<file path="src/rtl/matmul_pkg.sv">
// Types and constants shared by the matrix loader, systolic controller and result transmitter.
package matmul_pkg;

  typedef logic [15:0] mat4x4_t [0:3][0:3];

  localparam int unsigned CLKS_PER_BIT_125M_115200 = 1085;
  localparam logic [7:0]  SYNC_BYTE                = 8'hA5;

  typedef enum logic [1:0] {StIdle, StLoad, StWait, StDone} seq_state_e;

  typedef enum logic [1:0] {SerIdle, SerStartBit, SerData, SerStopBit} ser_state_e;

endpackage

</file>
<file path="src/rtl/uart_tx_byte.sv">
// 8N1 byte serializer; a byte offered during the last stop-bit cycle follows with no gap.
module uart_tx_byte
  import matmul_pkg::*;
#(
  parameter int unsigned CLKS_PER_BIT = CLKS_PER_BIT_125M_115200
) (
  input  logic       clk_i,
  input  logic       rst_ni,
  input  logic       valid_i,
  input  logic [7:0] data_i,
  output logic       ready_o,
  output logic       frame_end_o,
  output logic       tx_o
);

  localparam int unsigned CntW = (CLKS_PER_BIT > 1) ? $clog2(CLKS_PER_BIT) : 1;
  localparam logic [CntW-1:0] CntMax = CntW'(CLKS_PER_BIT - 1);

  ser_state_e      state_q, state_d;
  logic [CntW-1:0] cnt_q, cnt_d;
  logic [2:0]      bit_q, bit_d;
  logic [7:0]      shift_q, shift_d;
  logic            tx_q, tx_d;
  logic            tc;

  assign tc = (cnt_q == CntMax);

  always_ff @(posedge clk_i or negedge rst_ni) begin
    if (!rst_ni) begin
      state_q <= SerIdle;
      cnt_q   <= '0;
      bit_q   <= '0;
      shift_q <= '0;
      tx_q    <= 1'b1;
    end else begin
      state_q <= state_d;
      cnt_q   <= cnt_d;
      bit_q   <= bit_d;
      shift_q <= shift_d;
      tx_q    <= tx_d;
    end
  end

  always_comb begin
    state_d = state_q;
    cnt_d   = cnt_q;
    bit_d   = bit_q;
    shift_d = shift_q;
    tx_d    = tx_q;
    if (state_q != SerIdle) cnt_d = tc ? '0 : cnt_q + 1'b1;
    unique case (state_q)
      SerIdle: begin
        if (valid_i) begin
          shift_d = data_i;
          tx_d    = 1'b0;
          cnt_d   = '0;
          state_d = SerStartBit;
        end
      end
      SerStartBit: begin
        if (tc) begin
          tx_d    = shift_q[0];
          bit_d   = '0;
          state_d = SerData;
        end
      end
      SerData: begin
        if (tc) begin
          if (bit_q == 3'd7) begin
            tx_d    = 1'b1;
            state_d = SerStopBit;
          end else begin
            shift_d = shift_q >> 1;
            tx_d    = shift_q[1];
            bit_d   = bit_q + 3'd1;
          end
        end
      end
      SerStopBit: begin
        if (tc) begin
          if (valid_i) begin
            shift_d = data_i;
            tx_d    = 1'b0;
            state_d = SerStartBit;
          end else begin
            state_d = SerIdle;
          end
        end
      end
    endcase
  end

  always_comb begin
    ready_o     = (state_q == SerIdle) || ((state_q == SerStopBit) && tc);
    frame_end_o = (state_q == SerStopBit) && tc && !valid_i;
    tx_o        = tx_q;
  end

endmodule

</file>
<file path="src/rtl/result_uart_tx.sv">
// Streams a snapshot of the 4x4 result matrix over UART: optional sync byte, then each
// element high byte first in row-major order.
module result_uart_tx
  import matmul_pkg::*;
#(
  parameter int unsigned CLKS_PER_BIT = CLKS_PER_BIT_125M_115200,
  parameter bit          HEADER_EN    = 1'b1,
  parameter logic [7:0]  HEADER       = SYNC_BYTE
) (
  input  logic        clk,
  input  logic        rst_n,
  input  logic        start,
  input  logic [15:0] C [0:3][0:3],
  output logic        tx,
  output logic        busy,
  output logic        done
);

  localparam int unsigned NumBytes = HEADER_EN ? 33 : 32;
  localparam logic [5:0]  LastIdx  = 6'(NumBytes - 1);

  seq_state_e  state_q, state_d;
  logic [5:0]  byte_idx_q, byte_idx_d;
  logic        armed_q, armed_d;
  logic        busy_q, busy_d;
  logic        done_q, done_d;
  mat4x4_t     snap_q, snap_d;

  logic        ser_valid, ser_ready, ser_frame_end, ser_tx;
  logic [4:0]  pay_idx;
  logic [15:0] elem;
  logic [7:0]  ser_data;

  always_ff @(posedge clk or negedge rst_n) begin
    if (!rst_n) begin
      state_q    <= StIdle;
      byte_idx_q <= '0;
      armed_q    <= 1'b1;
      busy_q     <= 1'b0;
      done_q     <= 1'b0;
      for (int r = 0; r < 4; r++) begin
        for (int c = 0; c < 4; c++) snap_q[r][c] <= '0;
      end
    end else begin
      state_q    <= state_d;
      byte_idx_q <= byte_idx_d;
      armed_q    <= armed_d;
      busy_q     <= busy_d;
      done_q     <= done_d;
      snap_q     <= snap_d;
    end
  end

  always_comb begin
    state_d    = state_q;
    byte_idx_d = byte_idx_q;
    armed_d    = armed_q;
    snap_d     = snap_q;
    unique case (state_q)
      StIdle: begin
        if (!start) begin
          armed_d = 1'b1;
        end else if (armed_q) begin
          armed_d    = 1'b0;
          snap_d     = C;
          byte_idx_d = '0;
          state_d    = StLoad;
        end
      end
      StLoad: begin
        if (ser_ready) begin
          if (byte_idx_q == LastIdx) state_d = StWait;
          else byte_idx_d = byte_idx_q + 6'd1;
        end
      end
      StWait: if (ser_frame_end) state_d = StDone;
      StDone: state_d = StIdle;
    endcase
    // busy rises with the start bit, one cycle after the request is accepted
    busy_d = (state_q != StIdle) && (state_d != StIdle) && (state_d != StDone);
    done_d = (state_d == StDone);
  end

  always_comb begin
    pay_idx   = HEADER_EN ? 5'(byte_idx_q - 6'd1) : byte_idx_q[4:0];
    elem      = snap_q[pay_idx[4:3]][pay_idx[2:1]];
    ser_data  = (HEADER_EN && (byte_idx_q == 6'd0)) ? HEADER
              : (pay_idx[0] ? elem[7:0] : elem[15:8]);
    ser_valid = (state_q == StLoad);
    tx        = ser_tx;
    busy      = busy_q;
    done      = done_q;
  end

  uart_tx_byte #(
    .CLKS_PER_BIT(CLKS_PER_BIT)
  ) u_tx_byte (
    .clk_i      (clk),
    .rst_ni     (rst_n),
    .valid_i    (ser_valid),
    .data_i     (ser_data),
    .ready_o    (ser_ready),
    .frame_end_o(ser_frame_end),
    .tx_o       (ser_tx)
  );

endmodule

</file>
<file path="config.mk">
export PLATFORM = ihp-sg13g2
export DESIGN_NAME = result_uart_tx
export DESIGN_NICKNAME = d
export VERILOG_FILES = /design/src/rtl/matmul_pkg.sv /design/src/rtl/uart_tx_byte.sv /design/src/rtl/result_uart_tx.sv
export SDC_FILE = /design/constraint.sdc
export NUM_CORES = 1
export LEC_CHECK = 0
export BUFFER_PORTS_ARGS = -buffer_cell sg13g2_buf_2
export CAP_MARGIN = 25
export CORE_ASPECT_RATIO = 0.7
export CORE_MARGIN = 24
export CORE_UTILIZATION = 47
export DETAILED_ROUTE_END_ITERATION = 12
export PLACE_DENSITY = 0.68
export SYNTH_ARGS = -nofsm -noshare
export SYNTH_HDL_FRONTEND = slang
export SYNTH_SLANG_ARGS = --single-unit
</file>
<file path="constraint.sdc">
create_clock -name clk -period 1.8 [get_ports clk]
set_clock_uncertainty 0.2 [all_clocks]
set_input_delay 0.18 -clock clk [delete_from_list [all_inputs] [get_ports clk]]
set_output_delay 0.18 -clock clk [all_outputs]
set_load 0.005 [all_outputs]
</file>
==> results.toml, run 1 <==
[logic_synthesis]
syn_inst = 1311
yosysSeqAreaShare_pct = 52.3
synthMuxAreaShare_pct = 24.1
yosysWarnings = 1
synth_seq_cells = 292
syn_nets = 1570
synth_comb_area_leader = "multiplexers"
synth.largest_area_cell = "dfrbpq_1"
synth_top_area_share_pct = 52.3
syn_area_um2 = 27300
synth-xor-area-share_pct = 0.691
syn_avg_cell_area_um2 = 20.8
ys_types = 36
synth_top_cells_by_area = "dfrbpq_1, mux2_1, o21ai_1, mux4_1, nand2_1"
synth-simple-area-share_pct = 9.77
ys.flop_type = "dfrbpq_1"
synth-compound-area-share_pct = 8.66

[route]
dr.pass1.iters = 6
post-route-drc-count = 0
vias_per_cell = 6.36
via_count = 13104
wl_per_cell_um = 36.8
finalWirelength_um = 75800
ant_nets = 0
drtIter0Drc = 751

[floorplanning]
die_height_um = 250
initial_utilization_pct = 48.3
die_w_um = 336
taps = 0
rows = 52
fp.dieArea_um2 = 84000
io_pins = 262
coreArea_um2 = 56600

[setup_path]
worstPathArrival_ns = 1.79
cp_data_required_time_ns = 1.75
worst-setup-path-type = "reg -> reg"
path_max_fanout = 7
worstSetupEndpointType = "flop"
critPathLaunchType = "flop"

[timing]
min_period_ns = 1.84
drv_slew = 0
whs_ns = 0.0380
slew_headroom_pct = 86.2
post-route-period-util_pct = 102
fin_ws_ns = -0.0439
setup_violations = 2
worst_pin_slew_ns = 0.346
drv_fanout = 0
rsz0062_at_grt = "true"
fmax_mhz = 542
finalHoldViolations = 0

[global_routing]
globalRouteOverflowTotal = 0
track_usage_pct = 11.6
antenna_found_initial = 0
grt_max_degree = 9
grt_pass1_wl_um = 110000
grt_pass1_vias = 13869

[pwr]
switching_share_pct = 15.6
power_frac_seq_pct = 56.5
intPower_w = 0.0137
comb_power_share_pct = 6.5
power.switching_w = 0.00253
finalPower_w = 0.0162
peakVddDrop_v = 0.00929
p_leak_nw = 1540
p_clk_share_pct = 37.0
power_per_cell_area_nw_per_um2 = 424

[cells_and_area]
stdcell_count = 2060
area_growth_pct = 39.8
multiInputGateArea_um2 = 11900
register_area_um2 = 14300
fillerInstances = 2407
n_antenna_cell = 0
nNetsFinal = 2317
fin_util_pct = 67.5
drive_gt1_share_pct = 21.9

[cts]
cts_buffers = 46
clock-sinks = 292
clk_latency_ns = 0.27
cts.clk_slew.worst_paths_ns = 0.03
cts_tree = "built"
cts.htree.levels = 3
clock_path_buffers = 3
clockRootBuffer = "buf_16"

[job]
drv_cap = 0

[min_path]
worst_hold_path_type = "in -> async"

[outcome]
status = "finished, violations left"
failed_checks = "negative setup slack"

[placed_design]
portBuffers = 261
dp_cells = 1729
dp_hpwl_um = 55800
gp_congestion = 0.575
[per-layer routing]
| layer | wire length, µm | vias up | share of wire [%] | GRT usage [%] |
|---|---|---|---|---|
| Metal5 | 82 | - | 0.11 | 0.0368 |
| Metal4 | 2430 | 9 | 3.2 | 0.271 |
| Metal3 | 35500 | 360 | 47 | 19.7 |
| Metal2 | 37700 | 6245 | 50 | 26.9 |
| Metal1 | - | 6490 | - | - |
[path summary, 6_finish.rpt]
check / startpoint / end / slack, ns / depth (start not counted)
worst max register to register: byte_idx_q[0] / u_tx_byte.shift_q[2] / -0.04 / 9
min in group clk: snap_q[186] / snap_q[186] / 0.11 / 2
max in group asynchronous: rst_n / snap_q[22] / 0.84 / 4
worst min register to register: snap_q[186] / snap_q[186] / 0.11 / 2
worst min-delay path: rst_n / u_tx_byte.cnt_q[0] / 0.04 / 2
worst max-delay path: byte_idx_q[0] / u_tx_byte.shift_q[2] / -0.04 / 9
[layout make-up]
cell class                      instances  share of cell area, %
Sequential cell                       292                   37.5
Multi-Input combinational cell        878                   31.1
Clock inverter                          1                 0.0285
Clock buffer                           49                   5.82
Timing Repair Buffer                  809                   25.1
Inverter                               31                  0.456
[critical path, stage by stage (launching register included)]
cell	delay, ns
dfrbpq_2	0.21
nor3_2	0.16
xnor2_1	0.12
buf_2	0.12
buf_8	0.10
mux2_2	0.20
o21ai_1	0.12
nand3_1	0.21
a221oi_1	0.18
a21oi_1	0.09
[stage by stage]
| step | TNS (ns) | setup slack [ns] | cell area [µm²] |
|---|---|---|---|
| 4_1_cts | -0.00871 | -0.00871 | 37700 |
| 3_3_place_gp | -0.306 | -0.0907 | 31100 |
| 5_1_grt | -0.441 | -0.0963 | 38200 |
| 3_5_place_dp | -0.532 | -0.115 | 31100 |
| 6_report | -0.0491 | -0.0439 | 38200 |
| 2_1_floorplan | 0 | 0.0887 | 27300 |
[synthesized netlist by cell type, types with 10 or more instances]
master and number:
buf_1 58, a22oi_1 34, nor2_1 37, nand2b_1 45
mux4_1 27, buf_2 38, dfrbpq_1 292, inv_1 30
nor3_1 23, a21oi_1 56, o21ai_1 114, nor2b_1 13
xnor2_1 10, a221oi_1 27, mux2_1 306, nand2_1 84
nand3_1 20, and2_1 24
[power groups by stage]
stage / Combinational [W] / Clock [W] / Sequential (W)
2_1_floorplan: 0.000281 / 0 / 0.00915
3_3_place_gp: 0.000661 / 0 / 0.00921
3_5_place_dp: 0.000674 / 0 / 0.00921
4_1_cts: 0.00103 / 0.00600 / 0.00915
5_1_grt: 0.00112 / 0.00623 / 0.00918
6_report: 0.00105 / 0.00599 / 0.00916
[sequential cells by signal (all words and copies together) (netlist names), 2 cells and up]
signal	count
state_q	2
snap_q	256
u_tx_byte.cnt_q	11
u_tx_byte.shift_q	8
byte_idx_q	6
u_tx_byte.state_q	2
u_tx_byte.bit_q	3
[cells in the final DEF, fill, tap and decap left out, drive strengths merged]
| cell type | instances |
|---|---|
| a22oi | 34 |
| o21ai | 114 |
| a221oi | 27 |
| and4 | 3 |
| inv | 32 |
| nand2 | 84 |
| or3 | 5 |
| or2 | 4 |
| xor2 | 3 |
| mux4 | 27 |
| nor3 | 25 |
| a21o | 5 |
| dlygate4sd3 | 257 |
| dfrbpq | 292 |
| and3 | 3 |
| buf | 601 |
| nor2b | 14 |
| nand3 | 20 |
| nor4 | 13 |
| nand3b | 7 |
| or4 | 1 |
| nor2 | 39 |
| mux2 | 306 |
| xnor2 | 10 |
| nand2b | 45 |
| and2 | 24 |
| a21oi | 56 |
| nand4 | 9 |
[cells by family (layout without fill, tap and decap cells)]
logic type	count (synthesis)	after routing
AOI/OAI and AO/OA	236	236
xor gates and xnor gates	13	13
buffers and inverters	141	890
DFF	292	292
muxes	333	333
and+or+nand+nor	296	296
[timing repair]
action                                  CTS  global route
setup buffers                             9            17
gates resized for setup                  19            51
cloned                                    0             0
endpoints found under the setup margin    8            11
hold buffers                            257             0
pin swaps                                12            30
endpoints found under the hold margin   257             0
Note: power is estimated with default switching activity, not from simulation.
==> run 2: changes to the inputs <==
- PLACE_DENSITY: 0.68 -> 0.66
- clock period: 1.8 -> 2.3 ns (I/O delays scaled with it)
==> results.toml, run 2 (same netlist as run 1, synthesis figures left out) <==
[setup_path]
path_max_fanout = 8
crit_chain = "buf_1 -> buf_1 -> buf_1 -> buf_1 -> and2_1 -> a21oi_1 -> mux4_1 -> nor3_1 -> nor4_1 -> or3_1 -> a22oi_1"
cpPeakStageDelay_ns = 0.27
critPathLaunchType = "flop"
worstSetupEndpointType = "flop"
cp_data_required_time_ns = 2.24
critical-path-slowest-cell = "dfrbpq_1"
worst-path-stages = 11
r2r_cells = 11
worst-setup-path-type = "reg -> reg"
cpMostUsedCell = "buf_1"
crit_family = "buffers and inverters"
worstPathArrival_ns = 2.11
crit_buf_inv = 4

[timing]
finalHoldViolations = 0
setup_violations = 0
min_period_ns = 2.17
slew_headroom_pct = 84.6
fmax_mhz = 460
post-route-period-util_pct = 94.5
final.setup.tns_ns = 0
drv_fanout = 0
rsz0062_at_grt = "false"
worst_pin_slew_ns = 0.387
drv_slew = 0

[global_routing]
track_usage_pct = 11.5
grt_pass1_wl_um = 108000
globalRouteOverflowTotal = 0
grt_pass1_vias = 13652
antenna_found_initial = 0
grt_max_degree = 9

[route]
vias_per_cell = 6.49
via_count = 12812
metal2_length_um = 37200
drtIter0Drc = 699
metal3_wirelength_um = 35400
metal4_length_um = 2260
dr.pass1.iters = 4
ant_nets = 0
wl_per_cell_um = 38.0
finalWirelength_um = 75000
post-route-drc-count = 0

[cells_and_area]
drive_gt1_share_pct = 17.7
nNetsFinal = 2230
n_antenna_cell = 0
stdcell_count = 1973
largest_reg_flops = 256
top_regs = "snap_q: 256 flops, u_tx_byte.cnt_q: 11 flops, u_tx_byte.shift_q: 8 flops"
register_area_um2 = 14300
regMostFlops = "snap_q"
area_growth_pct = 34.5
multiInputGateArea_um2 = 11800
mostFrequentLayoutCell = "mux2_1"
fillerInstances = 2530
layout_common_cells = "mux2_1, dfrbpq_1, buf_2"

[cts]
cts.clk_slew.worst_paths_ns = 0.03
clock-sinks = 292
cts_hold_buf = 258
cts_post_setup_buffers_inserted = 0
cts-resized-gates = 0
clk_latency_ns = 0.27
clock_path_buffers = 3
clockRootBuffer = "buf_16"
cts.htree.levels = 3
cts_tree = "built"
cts_buffers = 46

[floorplanning]
io_pins = 262
die_w_um = 336
rows = 52
die_height_um = 250
initial_utilization_pct = 48.3
coreArea_um2 = 56600
fp.dieArea_um2 = 84000
taps = 0

[job]
drv_cap = 0

[placed_design]
gp_congestion = 0.576
portBuffers = 261
dp_cells = 1665
dp_hpwl_um = 55500

[min_path]
worst_hold_path_type = "reg -> reg"
holdPathStages = 1

[outcome]
status = "complete, no violations"

[pwr]
p_leak_nw = 1590
peakVddDrop_v = 0.00423
power_per_cell_area_nw_per_um2 = 345
==> run 2: cell count changes in the layout (fill, tap and decap cells not counted), moves of 4 or more <==
cell      delta
buf_16       -6
buf_4       -16
buf_1        -5
buf_8       -19
buf_2       -42
nor3_1       +4
dfrbpq_2     -4
nor3_2       -4
dfrbpq_1     +4
==> run 2: final timing paths <==
kind	start	endpoint	slack (ns)
setup / recovery	byte_idx_q[0]	u_tx_byte.shift_q[1]	0.13
hold / removal	snap_q[111]	snap_q[111]	0.11
setup reg to reg	byte_idx_q[0]	u_tx_byte.shift_q[1]	0.13
hold reg to reg	snap_q[111]	snap_q[111]	0.11
max in group asynchronous	rst_n	snap_q[152]	0.78
min in group asynchronous	rst_n	snap_q[182]	0.36
==> run 2: final cells by class <==
| type | instances | share of cell area (%) |
|---|---|---|
| clock buffer | 49 | 6.05 |
| timing repair buffer | 722 | 22.4 |
| clock inverter | 1 | 0.0296 |
| sequential | 292 | 38.9 |
| inverter | 31 | 0.464 |
| multi-input combinational | 878 | 32.1 |
==> run 2: metrics by stage <==
stage / utilization [%] / total power (W) / setup WS, ns / cell area (µm²) / hold slack [ns]
floorplan: - / 0.00738 / 0.589 / 27300 / 0.0780
global placement: 53.5 / 0.00773 / 0.275 / 30300 / 0.100
detailed placement: 53.5 / 0.00773 / 0.201 / 30300 / 0.109
CTS: 64.9 / 0.0126 / 0.170 / 36700 / 0.116
global route: 64.9 / 0.0129 / 0.0238 / 36700 / 0.121
finish: 64.9 / 0.0127 / 0.126 / 36700 / 0.115
==> run 2: metal layers <==
layer   GRT usage, %  vias to the layer above  share of wire (%)
Metal5             0                        -               0.12
Metal4         0.174                       14                3.0
Metal3          19.7                      364                 47
Metal2          26.7                     6129                 50
Metal1             -                     6305                  -
==> run 2: where the power goes <==
part	total, W	internal [W]	switching [W]
Sequential	0.00717	0.00706	0.000108
Clock	0.00469	0.00310	0.00158
Combinational	0.000821	0.000535	0.000286
==> run 3: changes to the inputs <==
- ABC_AREA: unset -> 1
==> results.toml, run 3 <==
[pwr]
p_clk_share_pct = 39.3
comb_power_share_pct = 4.6
p_leak_nw = 1550
power.switching_w = 0.00173
switching_share_pct = 14.6
peakVddDrop_v = 0.0202
intPower_w = 0.0101
power_frac_seq_pct = 56.1
power_per_cell_area_nw_per_um2 = 326

[placed_design]
portBuffers = 261
dp_hpwl_um = 53500
place_area_um2 = 29800
place_ws_ns = 0.150
gp_congestion = 0.572

[cells_and_area]
final_area_um2 = 36300
mostFrequentLayoutCell = "nand2_1"
area_growth_pct = 35.2
drive_gt1_share_pct = 16.9
top_regs = "snap_q: 256 flops, u_tx_byte.cnt_q: 11 flops, u_tx_byte.shift_q: 8 flops"
regMostFlops = "snap_q"
layout_common_cells = "nand2_1, dfrbpq_1, buf_2"
largest_reg_flops = 256
nNetsFinal = 2543
n_antenna_cell = 0
fin_util_pct = 64.7

[outcome]
status = "complete, no violations"

[setup_path]
cp_data_required_time_ns = 2.26
critPathLaunchType = "flop"
worst-setup-path-type = "reg -> reg"
worstSetupEndpointType = "flop"
path_max_fanout = 7
crit_chain = "xnor2_1 -> buf_2 -> buf_8 -> buf_1 -> buf_1 -> buf_1 -> nand2_1 -> nand3_1 -> nand2_1 -> nor2_1 -> nor2_1 -> nand2_1 -> nand3_1 -> nand3_1 -> nand2_2 -> nand2_2"
critical-path-slowest-cell = "dfrbpq_1"
worstPathArrival_ns = 2.05
cpPeakStageDelay_ns = 0.25

[logic_synthesis]
ys.flop_type = "dfrbpq_1"
netlist_top_cells_count = "nand2_1, dfrbpq_1, mux2_1"
syn_nets = 1853
syn_inst = 1594
ys_types = 30
synth_seq_cells = 292
yosysSeqAreaShare_pct = 53.3
yosysWarnings = 1
synth.largest_area_cell = "dfrbpq_1"
syn_avg_cell_area_um2 = 16.8
synth_top_cells_by_area = "dfrbpq_1, nand2_1, mux2_1, o21ai_1, nand3_1"
synth.most_common_cell = "nand2_1"
syn_area_um2 = 26800
synth_top_area_share_pct = 53.3

[floorplanning]
rows = 52
die_w_um = 334
io_pins = 262
coreArea_um2 = 56000
taps = 0
initial_utilization_pct = 47.9
fp.dieArea_um2 = 82700
die_height_um = 248

[global_routing]
grt_max_degree = 9
grt_pass1_wl_um = 106000
antenna_found_initial = 0
track_usage_pct = 11.1
grt_pass1_vias = 14154
globalRouteOverflowTotal = 0

[timing]
drv_fanout = 0
finalHoldViolations = 0
setup_violations = 0
final.setup.tns_ns = 0
fin_ws_ns = 0.209
rsz0062_at_grt = "false"
min_period_ns = 2.09
slew_headroom_pct = 86.3
drv_slew = 0
worst_pin_slew_ns = 0.342
post-route-period-util_pct = 90.9
fmax_mhz = 478

[route]
finalWirelength_um = 70900
ant_nets = 0
via_count = 13256
dr.pass1.iters = 5
post-route-drc-count = 0
vias_per_cell = 5.80
drtIter0Drc = 711
wl_per_cell_um = 31.0

[cts]
cts.htree.levels = 3
cts.clk_slew.worst_paths_ns = 0.03
clock_path_buffers = 3
cts_tree = "built"
clock-sinks = 292
cts_buffers = 46
clk_latency_ns = 0.27
clockRootBuffer = "buf_16"

[job]
drv_cap = 0

[min_path]
worst_hold_path_type = "in -> async"
run 3: cell types whose count changed after synthesis, moves of 31 or more:
cell and delta:
nand2_1 +362, o21ai_1 +32, mux2_1 -133, inv_1 +90, buf_1 -38, nand3_1 +120
a22oi_1 -31
run 3: final cells by class:
class	instances	area (µm²)
Clock buffer	49	2220
Clock inverter	1	10.9
Fill cell	2619	19800
Inverter	127	719
Multi-Input combinational cell	1080	10600
Sequential cell	292	14300
Timing Repair Buffer	737	8440
run 3: timing repair:
action,CTS,global route
gates resized for setup,0,0
hold endpoints to repair,257,0
setup buffers,0,2
hold buffers,257,0
endpoints found under the setup margin,0,3
run 3: power groups by stage:
stage	registers (W)	clock network, W	logic, W
final	0.00663	0.00465	0.000539
after global routing	0.00663	0.00485	0.000571
after CTS	0.00663	0.00465	0.000530
after detailed placement	0.00668	0	0.000254
after global placement	0.00668	0	0.000251
after floorplan	0.00669	0	0.000000165
run 3: per-stage QoR:
stage | hold WS (ns) | cells | power [W]
after floorplan | 0.0696 | 1594 | 0.00669
after global placement | 0.0808 | 1977 | 0.00694
after detailed placement | 0.0859 | 1977 | 0.00694
after CTS | 0.0280 | 2284 | 0.0118
after global routing | 0.0254 | 2286 | 0.0120
final | 0.0707 | 2286 | 0.0118
run 3: routing by layer:
metal	GRT usage, %	vias to the layer above	part of all wire, %	wire [µm]
Metal1	-	6818	-	-
Metal4	0.263	0	3.3	2310
Metal2	26.6	6137	50	35800
Metal3	18.5	301	46	32800
Metal5	0	-	0	0
run 3: cells by family after synthesis:
logic type | synth area share [%]
buffers and inverters | 7.27
muxes | 11.7
DFF | 53.3
xor gates and xnor gates | 0.270
and+or+nand+nor | 20.8
AOI/OAI and AO/OA | 6.66
run 3: critical path: cells and delay by family, from the launching register on:
| kind | cells | cell delay [ns] |
|---|---|---|
| xor gates and xnor gates | 1 | 0.12 |
| buffers and inverters | 5 | 0.76 |
| DFF | 1 | 0.25 |
| and+or+nand+nor | 10 | 0.64 |
run 3: path summary, 6_finish.rpt:
check	slack, ns	cells past startpoint	start	endpoint
max in group asynchronous	1.07	4	rst_n	snap_q[16]
min reg2reg	0.09	2	u_tx_byte.tx_o	u_tx_byte.tx_o
max	0.21	16	byte_idx_q[1]	u_tx_byte.shift_q[5]
min	0.07	1	rst_n	snap_q[105]
min in group clk	0.09	2	u_tx_byte.tx_o	u_tx_byte.tx_o
max reg2reg	0.21	16	byte_idx_q[1]	u_tx_byte.shift_q[5]
